### src/rtl/w21_col_mac_seq_pkg.sv
// Shared constants, FSM encoding and saturation limits for the W21 column MAC sequencer.
package w21_col_mac_seq_pkg;

    localparam int N_IN   = 300;
    localparam int ADDR_W = 9;
    localparam int D_W    = 21;
    localparam int FRAC   = 10;
    localparam int ACC_W  = 51;
    localparam int PROD_W = 2 * D_W;

    typedef enum logic [1:0] {
        IDLE  = 2'd0,
        RUN   = 2'd1,
        DRAIN = 2'd2,
        DONE  = 2'd3
    } state_t;

    localparam logic signed [D_W-1:0] SAT_MAX = {1'b0, {(D_W-1){1'b1}}};
    localparam logic signed [D_W-1:0] SAT_MIN = {1'b1, {(D_W-1){1'b0}}};

endpackage

### src/rtl/w21_col_mac_seq_mac_sat_21.sv
// Product register, wide accumulator and floor-rescale/saturate of one column sum.
module mac_sat_21
    import w21_col_mac_seq_pkg::*;
(
    input  logic                  clk,
    input  logic                  rst,
    input  logic                  sample,
    input  logic                  clear,
    input  logic                  load,
    input  logic signed [D_W-1:0] w_in,
    input  logic signed [D_W-1:0] x_in,
    output logic                  pending,
    output logic signed [D_W-1:0] result
);

    logic signed [PROD_W-1:0] prod_p0;
    logic                     vld_p0;
    logic signed [ACC_W-1:0]  acc_p1;
    logic signed [ACC_W-1:0]  prod_ext;

    // Arithmetic shift floors toward minus infinity; no rounding is applied.
    function automatic logic signed [D_W-1:0] rescale_sat(input logic signed [ACC_W-1:0] acc);
        logic signed [ACC_W-1:0] tmp;
        logic signed [ACC_W-1:0] hi;
        logic signed [ACC_W-1:0] lo;
        tmp = acc >>> FRAC;
        hi  = {{(ACC_W-D_W){SAT_MAX[D_W-1]}}, SAT_MAX};
        lo  = {{(ACC_W-D_W){SAT_MIN[D_W-1]}}, SAT_MIN};
        if (tmp > hi)
            return SAT_MAX;
        else if (tmp < lo)
            return SAT_MIN;
        else
            return tmp[D_W-1:0];
    endfunction

    assign prod_ext = {{(ACC_W-PROD_W){prod_p0[PROD_W-1]}}, prod_p0};
    assign pending  = vld_p0;

    // Stage p0: product register; stage p1: accumulator; result holds until the next load.
    always_ff @(posedge clk or posedge rst) begin
        if (rst) begin
            prod_p0 <= '0;
            vld_p0  <= 1'b0;
            acc_p1  <= '0;
            result  <= '0;
        end else begin
            vld_p0 <= sample;
            if (sample)
                prod_p0 <= w_in * x_in;
            if (clear)
                acc_p1 <= '0;
            else if (vld_p0)
                acc_p1 <= acc_p1 + prod_ext;
            if (load)
                result <= rescale_sat(acc_p1);
        end
    end

endmodule

### src/rtl/w21_col_mac_seq.sv
// Column sequencer: walks the weight ROM / activation buffer address and feeds the MAC.
module w21_col_mac_seq
    import w21_col_mac_seq_pkg::*;
(
    input  logic                    clk,
    input  logic                    rst,
    input  logic                    start,
    output logic [ADDR_W-1:0]       adrs_clm,
    input  logic signed [D_W-1:0]   w_in,
    input  logic signed [D_W-1:0]   x_in,
    output logic                    busy,
    output logic                    done,
    output logic signed [D_W-1:0]   result
);

    localparam logic [ADDR_W-1:0] LAST_ADDR = ADDR_W'(N_IN - 1);

    state_t            state;
    state_t            state_nx;
    logic [ADDR_W-1:0] addr;
    logic              accept;
    logic              pending;

    assign accept = start && (state == IDLE || state == DONE);

    always_ff @(posedge clk or posedge rst) begin
        if (rst)
            state <= IDLE;
        else
            state <= state_nx;
    end

    // The address wraps to 0 after the last entry so it never leaves the ROM range.
    always_ff @(posedge clk or posedge rst) begin
        if (rst)
            addr <= '0;
        else if (accept)
            addr <= '0;
        else if (state == RUN)
            addr <= (addr == LAST_ADDR) ? '0 : addr + 1'b1;
    end

    always_comb begin
        state_nx = state;
        case (state)
            IDLE:    if (start) state_nx = RUN;
            RUN:     if (addr == LAST_ADDR) state_nx = DRAIN;
            DRAIN:   if (!pending) state_nx = DONE;
            DONE:    state_nx = start ? RUN : IDLE;
            default: state_nx = IDLE;
        endcase
    end

    always_comb begin
        busy     = (state == RUN) || (state == DRAIN);
        done     = (state == DONE);
        adrs_clm = (state == RUN) ? addr : '0;
    end

    // DRAIN waits one extra edge for the last product to land in the accumulator.
    mac_sat_21 u_mac (
        .clk     (clk),
        .rst     (rst),
        .sample  (state == RUN),
        .clear   (accept),
        .load    ((state == DRAIN) && !pending),
        .w_in    (w_in),
        .x_in    (x_in),
        .pending (pending),
        .result  (result)
    );

endmodule

### config.mk
export PLATFORM = asap7
export DESIGN_NAME = w21_col_mac_seq
export DESIGN_NICKNAME = d
export VERILOG_FILES = /design/src/rtl/w21_col_mac_seq_pkg.sv /design/src/rtl/w21_col_mac_seq_mac_sat_21.sv /design/src/rtl/w21_col_mac_seq.sv
export SDC_FILE = /design/constraint.sdc
export NUM_CORES = 2
export LEC_CHECK = 0
export BUFFER_PORTS_ARGS = -buffer_cell BUFx2_ASAP7_75t_R
export CELL_PAD_IN_SITES_DETAIL_PLACEMENT = 1
export CELL_PAD_IN_SITES_GLOBAL_PLACEMENT = 2
export CORE_MARGIN = 1
export CORE_UTILIZATION = 42
export CORNER = WC
export CTS_CLUSTER_SIZE = 28
export DETAILED_ROUTE_END_ITERATION = 6
export GPL_ROUTABILITY_DRIVEN = 0
export PLACE_DENSITY_LB_ADDON = 0.08
export SKIP_LAST_GASP = 1
export SLEW_MARGIN = 5
export SYNTH_ARGS = -nofsm -noshare
export SYNTH_HDL_FRONTEND = slang
export SYNTH_SLANG_ARGS = --single-unit
### constraint.sdc
# times in ps, capacitances in fF
create_clock -name clk -period 2440 [get_ports clk]
set_input_delay 488 -clock clk [delete_from_list [all_inputs] [get_ports clk]]
set_output_delay 488 -clock clk [all_outputs]
set_load 0.5 [all_outputs]
**After elaboration in Yosys (flattened, before gate mapping)**

Index checks and enable logic that the tools add are counted.

- Add/subtract/negate cells: 2
- Multiply operators: 1
- Magnitude comparators: 2
- Equal/unequal tests: 7
- Mux-type cells: 13
- Reduce and logical (&&, ||, !) cells: 9

Operators by type and width:

| operator | number |
|---|---|
| 51-bit 2-to-1 mux | 2 |
| 51-bit by 42-bit adder with 51-bit output | 1 |
| 21-bit by 21-bit multiplier with 42-bit output | 1 |
| 21-bit 2-to-1 mux | 2 |
| 41-bit by 21-bit greater-than comparator with 1-bit output, second input constant | 1 |
| 41-bit by 21-bit < comparator with 1-bit output, second input constant | 1 |
| 9-bit 2-to-1 mux | 4 |
| 9-bit by 1-bit adder with 9-bit output, second input constant | 1 |
| 9-bit == test, second input constant | 1 |
| 2-bit one-hot mux with 4 select lines | 1 |
| 2-bit 2-to-1 mux | 3 |
| 2-bit inequality test, second input constant | 3 |
| 2-bit == test, second input constant | 2 |
| 2-bit nonzero test | 2 |
| 3-bit AND reduction | 1 |
| 2-bit by 1-bit == test with 1-bit output, second input constant | 1 |
| 1-bit logical AND | 2 |
| 2-bit zero test | 1 |
| 1-bit logical OR | 2 |
| 1-bit zero test | 1 |
| 1-bit 2-to-1 mux | 1 |

- Flip-flop bits (word level): 126
- Input bits: 45
- Output and inout port bits: 32
- Logic and storage cells: 40

**Longest topological paths before layout**

- Depth after elaboration: 4
- Gate-level depth with buffers: 29
- Mapped depth without buffers: 25

**Modules after synthesis**

A second synthesis with hierarchy kept.

- Cell total of the unflattened synthesis: 3285
- Area total of the unflattened synthesis: 371.163 um^2

By module, submodules not included:

| module | instances | cells an instance | area an instance (um^2) | seq. area each (um^2) |
|---|---|---|---|---|
| mac_sat_21 | 1 | 3204 | 360.461 | 43.594 |
| w21_col_mac_seq | 1 | 81 | 10.702 | 4.170 |

**Least setup slack after synthesis**

No wires, ideal clock.

- Path kind: input-to-reg
- Start: input w_in[20]
- End: register u_mac.prod_p0[41]
- Setup time: 10.6 ps
- Data arrival time: 1955.9 ps
- Data required time: 2429.4 ps
- Path slack: 473.5 ps
- Cell stages on the path: 25
- Path buffers: 6
- Path through: BUFx3 > BUFx2 > BUFx2 > BUFx2 > NAND2x1 > FAx1 > INVx1 > MAJx2 > OA211x2 > BUFx2 > AO21x1 > FAx1 > XNOR2x2 > XNOR2x2 > XNOR2x2 > FAx1 > FAx1 > XNOR2x2 > XNOR2x2 > XNOR2x2 > XNOR2x2 > OR3x1 > OA211x2 > OA211x2 > BUFx6f

- Word-level cells in the longest chain between the ends: 1

Ends and longest elaborated chain:

| element | RTL line | RTL |
|---|---|---|
| from (decl) | w21_col_mac_seq.sv:9 | `input logic signed [D_W-1:0] w_in,` |
| 21-bit by 21-bit multiplier with 42-bit output | w21_col_mac_seq_mac_sat_21.sv:50 | `prod_p0 <= w_in * x_in;` |
| to (signal assigned) | w21_col_mac_seq_mac_sat_21.sv:50 |  |
| to (decl) | w21_col_mac_seq_mac_sat_21.sv:16 | `logic signed [PROD_W-1:0] prod_p0;` |

No other way between the ends.
A chain may end at the register's enable or synchronous reset.

**Final worst setup path**

- Start: input x_in[6]
- End: register u_mac.prod_p0[41]

- Word-level cells in the longest chain between the ends: 1

Ends and longest elaborated chain:

| element | RTL line | RTL |
|---|---|---|
| from (decl) | w21_col_mac_seq.sv:10 | `input logic signed [D_W-1:0] x_in,` |
| 21-bit by 21-bit multiplier with 42-bit output | w21_col_mac_seq_mac_sat_21.sv:50 |  |

No other way between the ends.

==> summary.md <==
| Metric | Value |
|---|---|
| Status | `completed` |
| Syn Area/Cell | `0.1142 sq um` |
| Pre-CTS setup slack | `423.6 ps` |
| Reg-to-Reg End | `u_mac.acc_p1[42]` |
| Postcts setup bufs | `0` |
| Final #Nets | `3759` |
| CTS tree | `built` |
| Netlist cell types | `48` |
| PostCTS Resize Cnt | `0` |
| Effective utilization at floorplan | `0.4237` |
| DRT antenna net count | `0` |
| Cells after Synth | `3232` |
| Die area | `1001 sq um` |
| Slew @ Worst Pin | `260.4 ps` |
| Clk buf depth | `2` |
| Initial DRC count | `533` |
| Cell area after synthesis | `369.0 sq um` |
| Area leader, netlist | `FAx1` |
| Max-Cap Viols | `0` |
| Required @ worst endpoint | `2532 ps` |
| Worst setup path endpoint | `u_mac.prod_p0[41]` |
| Hold_buf cts | `0` |
| I/O Buffers | `76` |
| Synth area leaders | `FAx1, DFFASRHQNx1, AND2x2` |
| GRT Resource Usage Total | `0.1005` |
| Filler instances | `5941` |
| Vias | `24260` |
| Post-route DRC violation count | `0` |
| Peak Freq | `525.1 MHz` |
| CTS sink cnt | `126` |
| RSZ-0062 raised after global routing | `no` |
| Worst Reg-to-Reg Cells | `13` |
| Clk slew on worst S/H paths | `19 ps` |
| Critical Path AT | `1997 ps` |
| Rel. slew slack | `0.1861` |
| Vias in the first global route | `24590` |
| Drt wl/cell | `2.251 microns` |
| Critical path startpoint | `x_in[6]` |
| Syn-to-layout area delta | `3.806%` |
| Post-synth top area share | `0.2395` |
| Seq/Total Area, Yosys | `0.1295` |
| Crit path kind | `input port to register` |
| Die Width | `31.64 microns` |
| Final hold viol count | `0` |
| Critical path startpoint category | `input port` |
| Detailed Route WL | `8.030 mm` |
| Clock Skew | `9.867 ps` |
| CP max FO | `19` |
| Yosys warnings | `1` |
| M4 wire length | `372 microns` |
| HPWL after DPL | `6.560 mm` |
| Setup TNS Final | `0 ps` |
| M3 routed WL | `4.055 mm` |
| Worst Setup End Kind | `register` |
| First drt pass iteration count | `4` |
| Worst setup margin | `535.5 ps` |
| Worst-skew pair later-pin latency | `116 ps` |
| Hold Slack | `81.79 ps` |
| Min Tclk post-route | `1905 ps` |
| CTS root buffer | `BUFx8` |
| Std cell rows | `109` |
| Core box area | `870.9 sq um` |
| Largest net degree at the start of global routing | `71` |
| Total CTS buffers | `17` |
| Final Cell Area | `383.0 sq um` |
| H-tree levels | `4` |
| Layout cell share with drive strength beyond 1 | `0.3512` |
| Final setup vio count | `0` |
| Synth Register Bits | `126` |
| Worst R2R Setup Slack | `1668 ps` |
| N_diodes | `0` |
| Final period utilization | `0.7806` |
| Placed inst area | `375.4 sq um` |
| Hold crit path type | `register to register` |
| I/O pin cnt | `77` |
| Worst R2R Start | `u_mac.prod_p0[0]` |
| Max-slew violation count | `0` |
| Grt total ovfl | `0` |
| DRT M2 WL | `3.538 mm` |
| First-pass GRT wire length | `13.13 mm` |
| Vias per Instance | `6.801` |
| Die outline height | `31.64 microns` |
-- through the flow --
stage | util | instances
global route | 0.4398 | 3567
finish | 0.4398 | 3567
CTS | 0.4398 | 3567
global placement | 0.4310 | 3535
detailed placement | 0.4310 | 3535
floorplan | - | 3357
-- critical path, stage by stage --
cell	delay, ps
BUFx2	39
BUFx2	82
XOR2x2	62
XOR2x2	51
AND2x2	61
OA21x2	45
AO21x1	24
AND2x2	63
FAx1	184
INVx1	75
FAx1	106
INVx1	32
FAx1	84
INVx1	29
FAx1	67
INVx1	30
FAx1	166
MAJx2	81
MAJx2	37
INVx1	16
OR3x1	45
OA211x2	53
OA211x2	50
-- cell type report --
class	count	area (sq um)	share of cell area
Tie cell	126	5.511	0.01439
Clock buffer	20	5.759	0.01504
Sequential cell	126	47.76	0.1247
Inverter	793	34.76	0.09075
Multi-Input combinational cell	2127	272.7	0.7119
Timing Repair Buffer	90	6.721	0.01755
Clock inverter	12	1.852	0.004835
Tap cell	273	7.961	0.02078
-- flip-flops by register name (all words and copies together), names as in the netlist --
signal         cells
addr               9
state              2
u_mac.acc_p1      51
u_mac.pending      1
u_mac.prod_p0     42
u_mac.result      21
-- synthesized netlist by cell type (all sizes together) --
| cell | instances |
|---|---|
| NOR2 | 96 |
| OR4 | 22 |
| AND2 | 461 |
| OAI21 | 74 |
| AO31 | 2 |
| FA | 433 |
| OR5 | 11 |
| AO21 | 88 |
| OA222 | 2 |
| AND5 | 4 |
| OAI22 | 9 |
| OA31 | 8 |
| MAJ | 92 |
| OA22 | 9 |
| AO221 | 8 |
| TIEHI | 1 |
| XNOR2 | 139 |
| AO211 | 3 |
| OA33 | 1 |
| DFFASRHQN | 126 |
| AND3 | 73 |
| OR3 | 58 |
| OR2 | 60 |
| AOI211 | 3 |
| OA21 | 83 |
| AND4 | 32 |
| INV | 793 |
| AOI21 | 23 |
| NAND3 | 6 |
| AO22 | 3 |
| AOI221 | 2 |
| XOR2 | 146 |
| AOI22 | 1 |
| BUF | 185 |
| OA211 | 28 |
| NOR3 | 2 |
| NAND2 | 145 |
-- logic make-up after synthesis --
group | after synthesis | synth area share
other | 1 | 0.0001185
flip-flops | 126 | 0.1295
AND/OR/NAND/NOR | 970 | 0.2357
AO/OA/AOI/OAI | 347 | 0.1069
adder cells (fa/ha/maj) | 525 | 0.2723
XOR/XNOR | 285 | 0.1242
buffers and inverters | 978 | 0.1314
-- worst min-delay path by stage --
stage                     start          endpoint  slack (ps)  cells after the start
2_1_floorplan   u_mac.result[0]   u_mac.result[0]          79                      1
3_3_place_gp    u_mac.result[9]   u_mac.result[9]          82                      1
3_5_place_dp   u_mac.result[13]  u_mac.result[13]          83                      1
4_1_cts        u_mac.result[13]  u_mac.result[13]          83                      1
5_1_grt         u_mac.result[7]   u_mac.result[7]          85                      1
6_report       u_mac.result[13]  u_mac.result[13]          82                      1
-- per-layer routing --
layer,track usage,up-vias,share of wire
M1,-,8662,-
M2,0.2559,14770,0.44
M3,0.2093,796,0.50
M4,0.01046,36,0.046
M5,0.01054,0,0.0078
M6,0,0,0
M7,0,-,0
-- cells in the final DEF, fill, tap and decap left out, types with 55 or more instances in the layout --
cell	count
AND3x1	73
AO21x1	87
OR3x1	58
AND2x2	460
NOR2x1	96
TIEHIx1	126
OR2x2	55
NAND2x1	144
XNOR2x2	133
XOR2x2	145
OA21x2	83
DFFASRHQNx1	126
BUFx2	88
FAx1	433
MAJx2	92
INVx1	790
OAI21x1	74
Power is left out: the tool's default activity adds up to more than one toggle a clock period on the data nets, which glitch-free logic cannot reach.
